--- src/rtl/reg_bank_pkg.sv ---
// reg_bank_pkg: shared defaults, write-source encoding and priority select for reg_bank
package reg_bank_pkg;
  localparam int WIDTH_DEF = 8;
  localparam int DEPTH_DEF = 32;
  typedef enum logic [1:0] {SRC_NONE, SRC_LD, SRC_C, SRC_F} src_e;
  function automatic src_e pick_src(input logic ld, input logic c, input logic f);
    return ld ? SRC_LD : c ? SRC_C : f ? SRC_F : SRC_NONE;
  endfunction
endpackage

--- src/rtl/reg_bank_if.sv ---
// reg_bank_if: register-bank bus (read ports A/B, three write sources, status, flattened array)
// master drives addresses/requests/clr_err; slave returns a_out/b_out/data/wb_busy/bus_err
interface reg_bank_if #(parameter int WIDTH = 8, parameter int DEPTH = 32);
  localparam int AW = $clog2(DEPTH);
  logic [AW-1:0] ra_sel, rb_sel, wr_sel;
  logic ld_en, c_en, f_en, clr_err;
  logic [WIDTH-1:0] ld_data, c_data, f_data, a_out, b_out;
  logic [WIDTH*DEPTH-1:0] data;
  logic wb_busy, bus_err;
  modport master (
    output ra_sel, rb_sel, wr_sel, ld_en, c_en, f_en, clr_err, ld_data, c_data, f_data,
    input a_out, b_out, data, wb_busy, bus_err
  );
  modport slave (
    input ra_sel, rb_sel, wr_sel, ld_en, c_en, f_en, clr_err, ld_data, c_data, f_data,
    output a_out, b_out, data, wb_busy, bus_err
  );
endinterface

--- src/rtl/reg_word.sv ---
// reg_word: WIDTH-bit storage word with synchronous active-high reset and write enable
// ports: clk, rst, we_i (write strobe), d_i (write data), q_o (stored word)
module reg_word #(parameter int WIDTH = 8) (
  input  logic             clk,
  input  logic             rst,
  input  logic             we_i,
  input  logic [WIDTH-1:0] d_i,
  output logic [WIDTH-1:0] q_o
);
  always_ff @(posedge clk)
    if (rst) q_o <= '0;
    else if (we_i) q_o <= d_i;
endmodule

--- src/rtl/reg_bank.sv ---
// reg_bank: WIDTH x DEPTH register bank, two async read ports, prioritised pipelined write port
// ports: clk, rst (sync, active-high), bus (reg_bank_if.slave: addresses, ld/c/f sources,
// clr_err in; a_out, b_out, data, wb_busy, bus_err out)
// REG_BANK_BYPASS_EN: when defined, read ports forward the pending write-back data
module reg_bank import reg_bank_pkg::*; #(
  parameter int WIDTH = WIDTH_DEF,
  parameter int DEPTH = DEPTH_DEF
) (
  input logic       clk,
  input logic       rst,
  reg_bank_if.slave bus
);
  localparam int AW = $clog2(DEPTH);
  src_e src;
  logic multi;
  logic wb_valid_q, wb_valid_d, bus_err_q, bus_err_d;
  logic [AW-1:0] wb_addr_q, wb_addr_d;
  logic [WIDTH-1:0] wb_data_q, wb_data_d;
  logic [WIDTH-1:0] mem [DEPTH];
  always_comb begin
    src = pick_src(bus.ld_en, bus.c_en, bus.f_en);
    multi = (bus.ld_en & bus.c_en) | (bus.ld_en & bus.f_en) | (bus.c_en & bus.f_en);
    wb_valid_d = src != SRC_NONE;
    wb_addr_d = wb_valid_d ? bus.wr_sel : wb_addr_q;
    wb_data_d = src == SRC_LD ? bus.ld_data : src == SRC_C ? bus.c_data :
                src == SRC_F ? bus.f_data : wb_data_q;
    // a new conflict outranks a simultaneous clear
    bus_err_d = multi | (bus_err_q & ~bus.clr_err);
  end
  always_ff @(posedge clk)
    if (rst) begin
      wb_valid_q <= 1'b0;
      wb_addr_q <= '0;
      wb_data_q <= '0;
      bus_err_q <= 1'b0;
    end else begin
      wb_valid_q <= wb_valid_d;
      wb_addr_q <= wb_addr_d;
      wb_data_q <= wb_data_d;
      bus_err_q <= bus_err_d;
    end
  for (genvar i = 0; i < DEPTH; i++) begin : g_word
    reg_word #(.WIDTH(WIDTH)) u_word (
      .clk  (clk),
      .rst  (rst),
      .we_i (wb_valid_q && wb_addr_q == AW'(i)),
      .d_i  (wb_data_q),
      .q_o  (mem[i])
    );
    assign bus.data[WIDTH*i +: WIDTH] = mem[i];
  end
`ifdef REG_BANK_BYPASS_EN
  assign bus.a_out = (wb_valid_q && wb_addr_q == bus.ra_sel) ? wb_data_q : mem[bus.ra_sel];
  assign bus.b_out = (wb_valid_q && wb_addr_q == bus.rb_sel) ? wb_data_q : mem[bus.rb_sel];
`else
  assign bus.a_out = mem[bus.ra_sel];
  assign bus.b_out = mem[bus.rb_sel];
`endif
  assign bus.wb_busy = wb_valid_q;
  assign bus.bus_err = bus_err_q;
endmodule

--- src/flat_wrapper.sv ---
// flat-port wrapper written by rule: the top's interface ports become plain ports
module reg_bank_flat import reg_bank_pkg::*;
#(
  parameter int WIDTH = WIDTH_DEF,
  parameter int DEPTH = DEPTH_DEF
)
  (clk, rst, bus_ra_sel, bus_rb_sel, bus_wr_sel, bus_ld_en, bus_c_en, bus_f_en, bus_clr_err, bus_ld_data, bus_c_data, bus_f_data, bus_a_out, bus_b_out, bus_data, bus_wb_busy, bus_bus_err);
  reg_bank_if #(.WIDTH(WIDTH), .DEPTH(DEPTH)) bus_i ();
  input logic clk;
  input logic rst;
  input wire logic [$bits(bus_i.ra_sel)-1:0] bus_ra_sel;
  input wire logic [$bits(bus_i.rb_sel)-1:0] bus_rb_sel;
  input wire logic [$bits(bus_i.wr_sel)-1:0] bus_wr_sel;
  input wire logic [$bits(bus_i.ld_en)-1:0] bus_ld_en;
  input wire logic [$bits(bus_i.c_en)-1:0] bus_c_en;
  input wire logic [$bits(bus_i.f_en)-1:0] bus_f_en;
  input wire logic [$bits(bus_i.clr_err)-1:0] bus_clr_err;
  input wire logic [$bits(bus_i.ld_data)-1:0] bus_ld_data;
  input wire logic [$bits(bus_i.c_data)-1:0] bus_c_data;
  input wire logic [$bits(bus_i.f_data)-1:0] bus_f_data;
  output wire logic [$bits(bus_i.a_out)-1:0] bus_a_out;
  output wire logic [$bits(bus_i.b_out)-1:0] bus_b_out;
  output wire logic [$bits(bus_i.data)-1:0] bus_data;
  output wire logic [$bits(bus_i.wb_busy)-1:0] bus_wb_busy;
  output wire logic [$bits(bus_i.bus_err)-1:0] bus_bus_err;
  assign bus_i.ra_sel = bus_ra_sel;
  assign bus_i.rb_sel = bus_rb_sel;
  assign bus_i.wr_sel = bus_wr_sel;
  assign bus_i.ld_en = bus_ld_en;
  assign bus_i.c_en = bus_c_en;
  assign bus_i.f_en = bus_f_en;
  assign bus_i.clr_err = bus_clr_err;
  assign bus_i.ld_data = bus_ld_data;
  assign bus_i.c_data = bus_c_data;
  assign bus_i.f_data = bus_f_data;
  assign bus_a_out = bus_i.a_out;
  assign bus_b_out = bus_i.b_out;
  assign bus_data = bus_i.data;
  assign bus_wb_busy = bus_i.wb_busy;
  assign bus_bus_err = bus_i.bus_err;
  reg_bank #(.WIDTH(WIDTH), .DEPTH(DEPTH)) u_core (.clk(clk), .rst(rst), .bus(bus_i));
endmodule
--- config.mk ---
export PLATFORM = asap7
export DESIGN_NAME = reg_bank_flat
export DESIGN_NICKNAME = d
export VERILOG_FILES = /design/src/rtl/reg_bank_pkg.sv /design/src/rtl/reg_bank_if.sv /design/src/rtl/reg_word.sv /design/src/rtl/reg_bank.sv /design/src/flat_wrapper.sv
export SDC_FILE = /design/constraint.sdc
export NUM_CORES = 1
export LEC_CHECK = 0
export ABC_CLOCK_PERIOD_IN_PS = 392
export CAP_MARGIN = 20
export CORE_AREA = 1 1 23 23.2
export CORNER = TC
export CTS_CLUSTER_DIAMETER = 30
export CTS_CLUSTER_SIZE = 20
export DETAILED_ROUTE_END_ITERATION = 10
export DIE_AREA = 0 0 24 24.2
export DONT_BUFFER_PORTS = 1
export PLACE_DENSITY = 0.67
export REMOVE_ABC_BUFFERS = 1
export SLEW_MARGIN = 10
export SYNTH_ARGS = -nofsm -noshare
export SYNTH_HDL_FRONTEND = slang
export SYNTH_SLANG_ARGS = --single-unit
--- constraint.sdc ---
# times in ps, capacitances in fF
create_clock -name clk -period 392 [get_ports clk]
set_input_delay 19.6 -clock clk [delete_from_list [all_inputs] [get_ports clk]]
set_output_delay 19.6 -clock clk [all_outputs]
set_load 2 [all_outputs]
==> impl_metrics.yaml, run 1 <==
die:
  floorplan.rows: 81
  die_width_um: 24
  initial_utilization_pct: 49.6
  floorplan.io_pins: 319
  core-area_um2: 479
  die_h_um: 24.2
  design.die.area_um2: 581
yosys:
  synth_compound_gate_area_share_pct: 36.7
  largest_family_of_logic_cells_by_synthesized_area: "compound AO/OA/AOI/OAI gates"
  synth_area_um2: 238
  syn-instance-count: 2028
  post_synth_and_or_nand_nor_area_fraction_pct: 17.3
  postSynthRegisterBits: 271
  syn_area_per_cell_um2: 0.117
  yosys.area_share.xor_xnor_pct: 0
  synth_adder_area_share_pct: 0.0552
  synth-async-reset-ratio_pct: 0
  synth_flop_cell: "DFFHQNx1_ASAP7_75t_R"
  yosysWarnings: 1
  yosys.cell_types.count: 22
  synth_sequential_area_ratio_pct: 33.2
cts:
  cts_root_buffer: "BUFx8_ASAP7_75t_R"
  tritoncts: "built"
  cts_sinks: 271
  cts.path.max_buffers: 3
  post_cts_resized: 0
  clock_latency_on_the_worst_skew_pair_ps: 87
  clk_pin_slew_ps: 16
  post_cts.repair.setup_buffers: 0
  cts-hold-fix-buffers: 74
  clock_tree.htree_level_count: 1
  numCtsBuffers: 17
detailed_routing:
  wirelength_um: 7760
  wl_per_cell_um: 3.65
  detailedRoute.firstPassIterationCount: 6
  ant_nets: 0
  drt_first_iter_violations: 797
  route.vias.total: 20300
  via_per_inst: 9.56
  drc: 0
setup_path:
  timing.critical_path.arrival_ps: 385
  critPathCaptureType: "primary output"
  cpPeakStageDelay_ps: 92
  crit-reg2reg-launch: "u_core.wb_addr_q[1]$_SDFFE_PP0P_"
  cp-startpoint: "bus_ra_sel[1]"
  critPathLaunchType: "primary input"
  ff2ff_setup_slack_ps: 59
  critPathRequiredTime_ps: 372
  setup.worst_path.class: "primary input to primary output"
  critical_path_peak_fanout: 144
  critical_path.cell_chain: "BUFx24 -> OA211x2 -> OR4x1 -> AO221x1"
  timing.critical_path.buf_inv: 1
  critical_path.top_delay_family: "compound AO/OA/AOI/OAI gates"
  worst_path_max_delay_cell: "OA211x2_ASAP7_75t_R"
final_layout:
  final_common_cell: "OA211x2_ASAP7_75t_R"
  fillers: 2495
  antenna-diode-count: 0
  regArea_um2: 79.0
  area_growth_syn_to_layout_pct: 1.39
  post-route-util_pct: 50.3
  area_occupied_by_multi_input_gates_um2: 129
  most-common-layout-cells: "OA211x2_ASAP7_75t_R (520), NAND2x1_ASAP7_75t_R (326), INVx1_ASAP7_75t_R (292)"
  post_route_cells_drive_above_1_share_pct: 35.1
  fin_nets: 2007
sta:
  final.period_utilization_pct: 103
  final_max_slew_viol_count: 38
  grt_setup_unrepaired: "no"
  layout_setup_ws_ps: -13.0
  finalHoldViolations: 0
  clock_skew_ps: 9.35
  tightestPinTransition_ps: 354
  fmaxAchievable_mhz: 2470
  timing.final.setup_violations: 6
  post-route-min-period_ps: 405
  holdWs_ps: 4.30
  slew_headroom_pct: -10.6
global_routing:
  grt_start_max_net_pins: 257
  first_global_vias: 16600
  grt_overflow_total: 0
  grt_pass1_wl_um: 10800
  track_usage_pct: 15.1
job:
  maxCapViolations: 0
placed_design:
  number_of_input_and_output_port_buffers_inserted: 0
  global_placer_s_final_weighted_congestion: 0.646
  detailedPlacementHpwl_um: 5230
  post-place-ws_ps: 73.9
power_and_ir_drop:
  vdd_ir_drop_max_uv: 3790
  power.density_nw_per_um2: 7070
  cellLeakagePower_uw: 0.234
min_path:
  hold_path.class: "primary input to flip-flop"
  timing.hold.worst.start: "bus_f_data[7]"
run_status:
  outcome: "finished with violations"
  failed_checks: "slew limit, setup timing"
state kept, by name (all words and copies together), names as in the netlist:
signal,count
u_core.g_word.u_word.q_o,256
u_core.wb_data_q,8
u_core.bus.bus_err,1
u_core.wb_addr_q,5
u_core.bus.wb_busy,1
path summary, 6_finish.rpt:
kind | end | cells past startpoint
min reg2reg | u_core.wb_data_q[2]$_SDFFE_PP0P_ | 2
max reg2reg | u_core.g_word[6].u_word.q_o[1]$_SDFFE_PP0P_ | 4
min | u_core.wb_data_q[7]$_SDFFE_PP0P_ | 6
max | bus_a_out[7] | 4
through the flow:
step / setup TNS, ps / power (µW) / cells / area (µm²)
after floorplan: -46291 / 1060 / 1828 / 221
after global placement: 0 / 1120 / 2028 / 229
after detailed placement: 0 / 1120 / 2028 / 229
after CTS: 0 / 1670 / 2120 / 240
after global routing: 0 / 1730 / 2123 / 241
final: -43.8 / 1700 / 2123 / 241
where the power goes:
group	leakage (µW)	switching, µW	total [µW]	internal (µW)
Clock	0.00805	287	561	274
Sequential	0.0595	8.63	848	839
Combinational	0.166	175	296	121
cells by family after synthesis:
logic type | after synthesis
compound gates | 798
buf+inv | 495
simple gates | 463
flops | 271
fa+ha+maj | 1
synth_stat cells, types with 11 or more instances:
master	n	area share, %
AO33x2_ASAP7_75t_R	16	0.98
AND2x2_ASAP7_75t_R	13	0.48
OR3x1_ASAP7_75t_R	68	2.5
BUFx2_ASAP7_75t_R	163	5.0
INVx1_ASAP7_75t_R	293	5.4
NOR2x1_ASAP7_75t_R	11	0.40
OA211x2_ASAP7_75t_R	520	26
NAND2x1_ASAP7_75t_R	326	12
BUFx3_ASAP7_75t_R	25	0.92
AO21x1_ASAP7_75t_R	237	8.7
OR4x1_ASAP7_75t_R	32	1.4
DFFHQNx1_ASAP7_75t_R	271	33
AO221x1_ASAP7_75t_R	16	0.98
BUFx12f_ASAP7_75t_R	12	1.3
per-layer routing:
metal / share of wire [%] / up-vias / track usage, % / routed length [µm]
M7: 0 / - / 0 / 0
M6: 0 / 0 / 0 / 0
M5: 5.4 / 0 / 4.62 / 418
M4: 17 / 302 / 7.16 / 1300
M3: 45 / 2048 / 29.0 / 3480
M2: 33 / 10900 / 33.5 / 2550
M1: - / 7008 / - / -
final cells by class:
class | instances | area share [%]
multi-input cells | 1262 | 53.3
flip-flops and latches | 271 | 32.8
inverters | 295 | 5.40
repair buffers | 115 | 4.31
clock buffers | 17 | 2.08
well taps | 162 | 1.96
clock inverters | 1 | 0.145
tightest hold or removal path: cells and delay by family:
| family | cells | cell delay, ps |
|---|---|---|
| buf+inv | 3 | 39 |
| compound gates | 3 | 45 |
Power figures use the tool's default switching activity.
==> inputs of run 2 (changes only) <==
--- a/config.mk
+++ b/config.mk
@@ -16,6 +16,7 @@
 export DONT_BUFFER_PORTS = 1
 export PLACE_DENSITY = 0.67
 export REMOVE_ABC_BUFFERS = 1
+export SKIP_CTS_REPAIR_TIMING = 1
 export SLEW_MARGIN = 10
 export SYNTH_ARGS = -nofsm -noshare
 export SYNTH_HDL_FRONTEND = slang
==> run 2 against run 1 <==
The flow still finishes with violations (slew limit, setup timing). Register-to-register slack about the same. Worst hold slack got worse by 2.6 ps. Total power about the same. Design area decreased by 0.18%. Sequential power about the same. Via count decreased by 0.23%. Critical path depth increased by 1. Wire length decreased by 0.52%. Largest power group unchanged.
==> impl_metrics.yaml, run 2 (synthesis results as in run 1) <==
die:
  core-area_um2: 479
  design.die.area_um2: 581
  die_h_um: 24.2
  floorplan.rows: 81
  initial_utilization_pct: 49.6
  floorplan.io_pins: 319
  die_width_um: 24
cts:
  clock_tree.htree_level_count: 1
  clock_latency_on_the_worst_skew_pair_ps: 86
  cts.path.max_buffers: 3
  cts_sinks: 271
  numCtsBuffers: 17
  cts_root_buffer: "BUFx8_ASAP7_75t_R"
  tritoncts: "built"
  clk_pin_slew_ps: 16
power_and_ir_drop:
  pwr-share-clk_pct: 33.0
  share_of_total_power_in_sequential_cells_pct: 49.7
  comb_power_share_pct: 17.2
  cellLeakagePower_uw: 0.233
  netSwitchingFraction_pct: 27.6
  power.density_nw_per_um2: 7080
  p_sw_uw: 471
  vdd_ir_drop_max_uv: 3780
  internal-power_uw: 1230
job:
  maxCapViolations: 0
setup_path:
  cp-startpoint: "bus_rb_sel[1]"
  critical_path.cell_chain: "BUFx24 -> BUFx24 -> OA211x2 -> OR4x1 -> AO221x1"
  timing.critical_path.arrival_ps: 387
  ff2ff_setup_slack_ps: 59
  critical_path_peak_fanout: 131
  crit-reg2reg-launch: "u_core.wb_addr_q[1]$_SDFFE_PP0P_"
  critPathCaptureType: "primary output"
  cpMostUsedCell: "BUFx24_ASAP7_75t_R"
  setup.worst_path.class: "primary input to primary output"
  critical_path.top_delay_family: "compound AO/OA/AOI/OAI gates"
  critPathLaunchType: "primary input"
  r2r.worst_path.cells: 4
  timing.critical_path.buf_inv: 2
  critPathRequiredTime_ps: 372
  cpPeakStageDelay_ps: 79
  worst_path_max_delay_cell: "OA211x2_ASAP7_75t_R"
  timing.critical_path.depth: 5
sta:
  grt_setup_unrepaired: "no"
  final.period_utilization_pct: 104
  slew_headroom_pct: -2.32
  layout_setup_ws_ps: -14.9
  fmaxAchievable_mhz: 2460
  clock_skew_ps: 8.45
  final_max_slew_viol_count: 16
  tightestPinTransition_ps: 327
  timing.final.setup_violations: 5
  post-route-min-period_ps: 407
  totalNegativeSetupSlack_ps: -35.9
  finalHoldViolations: 0
placed_design:
  placedCellCount: 2028
  global_placer_s_final_weighted_congestion: 0.646
  detailedPlacementHpwl_um: 5230
  number_of_input_and_output_port_buffers_inserted: 0
  post-place-ws_ps: 73.9
  placed_cell_area_um2: 229
min_path:
  timing.hold.worst.start: "bus_f_data[6]"
  hold_path.class: "primary input to flip-flop"
  hold_depth: 6
global_routing:
  grt_overflow_total: 0
  grt_pass1_wl_um: 10600
  grt_start_max_net_pins: 257
  track_usage_pct: 14.8
  first_global_vias: 16200
final_layout:
  final_common_cell: "OA211x2_ASAP7_75t_R"
  finished_cell_area_um2: 241
  layout_top_registers: "u_core.g_word.u_word.q_o (256), u_core.wb_data_q (8), u_core.wb_addr_q (5)"
  fin_nets: 2001
  antenna-diode-count: 0
  most-common-layout-cells: "OA211x2_ASAP7_75t_R (520), NAND2x1_ASAP7_75t_R (326), INVx1_ASAP7_75t_R (292)"
  post_route_cells_drive_above_1_share_pct: 34.9
  area_growth_syn_to_layout_pct: 1.20
  largest-register: "u_core.g_word.u_word.q_o"
  finalNonFillerCells: 2117
  max_reg_flops: 256
run_status:
  outcome: "finished with violations"
  failed_checks: "slew limit, setup timing"
detailed_routing:
  wl_per_cell_um: 3.64
  ant_nets: 0
  drt_first_iter_violations: 795
  via_per_inst: 9.57
  drc: 0
  wirelength_um: 7720
  detailedRoute.firstPassIterationCount: 5
  route.vias.total: 20300
[run 2: metal layers]
metal / vias to the layer above / global-route usage, % / wire [µm]
M1: 6996 / - / -
M3: 1904 / 27.8 / 3440
M4: 291 / 7.34 / 1250
M6: 0 / 0 / 2
M7: - / 0 / 0
M5: 6 / 4.76 / 436
M2: 11100 / 33.1 / 2590
[run 2: power groups by stage]
| stage | clock [µW] | sequential (µW) | combinational [µW] |
|---|---|---|---|
| 3_5_place_dp | 0 | 875 | 246 |
| 3_3_place_gp | 0 | 875 | 244 |
| 5_1_grt | 580 | 847 | 301 |
| 4_1_cts | 558 | 850 | 247 |
| 2_1_floorplan | 0 | 874 | 185 |
| 6_report | 563 | 848 | 294 |
[run 2: worst reg2reg max path, stage by stage, from the launching register on]
cell and delay [ps]:
DFFHQNx1_ASAP7_75t_R 73, NOR2x1_ASAP7_75t_R 33, AND3x1_ASAP7_75t_R 76, NAND2x1_ASAP7_75t_R 89
OA211x2_ASAP7_75t_R 46
[run 2: per-stage QoR]
stage	hold slack [ps]	util [%]	power [µW]
final	1.67	50.2	1700
after CTS	-67.0	48.9	1650
after global placement	28.1	47.8	1120
after global routing	0.848	50.2	1730
after floorplan	27.8	-	1060
after detailed placement	28.2	47.8	1120
[run 2: final timing paths]
kind                                                  to
min                     u_core.wb_data_q[6]$_SDFFE_PP0P_
max reg2reg  u_core.g_word[6].u_word.q_o[1]$_SDFFE_PP0P_
min reg2reg             u_core.wb_data_q[5]$_SDFFE_PP0P_
max                                         bus_b_out[7]
[run 2: area by class of cell]
| cell class | instances | area (µm²) |
|---|---|---|
| well taps | 162 | 4.72 |
| clock inverters | 1 | 0.350 |
| fillers | 2485 | 239 |
| clock buffers | 17 | 5.02 |
| multi-input cells | 1262 | 129 |
| flip-flops and latches | 271 | 79.0 |
| repair buffers | 109 | 9.94 |
| inverters | 295 | 13.0 |
==> inputs of run 3 (changes only) <==
--- a/config.mk
+++ b/config.mk
@@ -7,14 +7,13 @@
 export LEC_CHECK = 0
 export ABC_CLOCK_PERIOD_IN_PS = 392
 export CAP_MARGIN = 20
-export CORE_AREA = 1 1 23 23.2
+export CORE_AREA = 1 1 32 32.2
 export CORNER = TC
 export CTS_CLUSTER_DIAMETER = 30
 export CTS_CLUSTER_SIZE = 20
 export DETAILED_ROUTE_END_ITERATION = 10
-export DIE_AREA = 0 0 24 24.2
+export DIE_AREA = 0 0 33 33.2
 export DONT_BUFFER_PORTS = 1
-export PLACE_DENSITY = 0.67
 export REMOVE_ABC_BUFFERS = 1
 export SKIP_CTS_REPAIR_TIMING = 1
 export SLEW_MARGIN = 10
==> run 3 against run 2 <==
Sequential power about the same. Highest routed layer is now M5. The flow still finishes with violations (slew limit, setup timing). Clock skew decreased by 1.3 ps. Utilization decreased by 25 points. Wire length increased by 19%. Worst hold slack improved by 0.40 ps. Worst setup slack got worse by 72 ps. Critical path type unchanged. Largest power group unchanged.
==> impl_metrics.yaml, run 3 (synthesis results as in run 1) <==
global_routing:
  track_usage_pct: 9.37
  grt_start_max_net_pins: 130
  grt_overflow_total: 0
  grt_pass1_wl_um: 12100
  first_global_vias: 15900
run_status:
  outcome: "finished with violations"
  failed_checks: "slew limit, setup timing"
final_layout:
  largest-register: "u_core.g_word.u_word.q_o"
  layout_top_registers: "u_core.g_word.u_word.q_o (256), u_core.wb_data_q (8), u_core.wb_addr_q (5)"
  post-route-util_pct: 25.5
  fin_nets: 2012
  fillers: 4375
  area_growth_syn_to_layout_pct: 3.12
  finished_cell_area_um2: 245
  most-common-layout-cells: "OA211x2_ASAP7_75t_R (520), NAND2x1_ASAP7_75t_R (326), INVx1_ASAP7_75t_R (292)"
  antenna-diode-count: 0
  post_route_cells_drive_above_1_share_pct: 35.2
  max_reg_flops: 256
  final_common_cell: "OA211x2_ASAP7_75t_R"
setup_path:
  setup.worst_path.class: "primary input to primary output"
  timing.critical_path.arrival_ps: 459
  critPathLaunchType: "primary input"
  critical_path.cell_chain: "BUFx24 -> OA211x2 -> OR4x1 -> AO221x1"
  cpPeakStageDelay_ps: 91
  critPathCaptureType: "primary output"
  critPathRequiredTime_ps: 372
  critical_path_peak_fanout: 129
  worst_path_max_delay_cell: "OA211x2_ASAP7_75t_R"
  ff2ff_setup_slack_ps: 68
cts:
  clk_pin_slew_ps: 16
  clock_latency_on_the_worst_skew_pair_ps: 86
  cts_root_buffer: "BUFx8_ASAP7_75t_R"
  cts_sinks: 271
  clock_tree.htree_level_count: 1
  tritoncts: "built"
  cts.path.max_buffers: 3
  numCtsBuffers: 17
detailed_routing:
  route.vias.total: 20400
  wl_per_cell_um: 4.07
  detailedRoute.firstPassIterationCount: 4
  drc: 0
  via_per_inst: 9.04
  wirelength_um: 9180
  ant_nets: 0
  drt_first_iter_violations: 767
power_and_ir_drop:
  share_of_total_power_in_sequential_cells_pct: 49.4
  vdd_ir_drop_max_uv: 2800
  power.density_nw_per_um2: 6990
  pwr-share-clk_pct: 33.3
  internal-power_uw: 1240
  cellLeakagePower_uw: 0.234
  comb_power_share_pct: 17.3
  netSwitchingFraction_pct: 27.9
  p_sw_uw: 479
die:
  core-area_um2: 961
  die_h_um: 33.2
  floorplan.io_pins: 319
  floorplan.rows: 115
  design.die.area_um2: 1100
  initial_utilization_pct: 24.7
  die_width_um: 33
placed_design:
  global_placer_s_final_weighted_congestion: 0.620
  number_of_input_and_output_port_buffers_inserted: 0
  placed_cell_area_um2: 234
  post-place-ws_ps: 74.5
  detailedPlacementHpwl_um: 6540
sta:
  final_max_slew_viol_count: 46
  layout_setup_ws_ps: -86.9
  slew_headroom_pct: -10.1
  post-route-min-period_ps: 479
  fmaxAchievable_mhz: 2090
  grt_setup_unrepaired: "no"
  final.period_utilization_pct: 122
  timing.final.setup_violations: 13
  clock_skew_ps: 7.11
  tightestPinTransition_ps: 352
  finalHoldViolations: 0
job:
  maxCapViolations: 0
min_path:
  hold_path.class: "primary input to flip-flop"
## run 3: critical path, delay by kind of cell
kind	cells	cell delay (ps)
compound gates	2	136
simple gates	1	44
buf+inv	1	78
## run 3: layout make-up
class                           count  area [µm²]  share of cell area [%]
Inverter                          295        13.0                    5.31
Clock inverter                      1       0.350                   0.143
Sequential cell                   271        79.0                    32.2
Multi-Input combinational cell   1262         129                    52.4
Timing Repair Buffer              120        10.8                    4.41
Tap cell                          288        8.40                    3.43
Clock buffer                       17        5.02                    2.05
## run 3: layer usage
layer  up-vias  track usage (%)  wire, µm
M7           -                0         0
M6           0                0         0
M5           0             3.52       579
M4         318             4.83      1300
M3        1650             17.7      4100
M2       11400             20.1      3200
M1        7018                -         -
## run 3: path summary, 6_finish.rpt
check / start / to / cells after the start
min reg2reg: u_core.wb_data_q[7]$_SDFFE_PP0P_ / u_core.wb_data_q[7]$_SDFFE_PP0P_ / 2
max: bus_ra_sel[1] / bus_a_out[3] / 4
min: bus_c_data[4] / u_core.wb_data_q[4]$_SDFFE_PP0P_ / 6
max reg2reg: u_core.bus.wb_busy$_SDFF_PP0_ / u_core.g_word[13].u_word.q_o[6]$_SDFFE_PP0P_ / 4
## run 3: power by group through the flow
stage / registers (µW) / clock network [µW] / logic, µW
after floorplan: 874 / 0 / 185
after global placement: 875 / 0 / 270
after detailed placement: 875 / 0 / 271
after CTS: 849 / 572 / 272
after global routing: 847 / 593 / 304
final: 848 / 571 / 296
## run 3: stage by stage
| stage | TNS [ps] | hold slack [ps] | instances | power, µW |
|---|---|---|---|---|
| 3_5_place_dp | 0 | 28.5 | 2161 | 1150 |
| 2_1_floorplan | -46291 | 27.8 | 1828 | 1060 |
| 3_3_place_gp | 0 | 28.3 | 2161 | 1150 |
| 4_1_cts | 0 | -65.2 | 2179 | 1690 |
| 5_1_grt | 0 | 0.565 | 2254 | 1740 |
| 6_report | -586 | 2.06 | 2254 | 1710 |
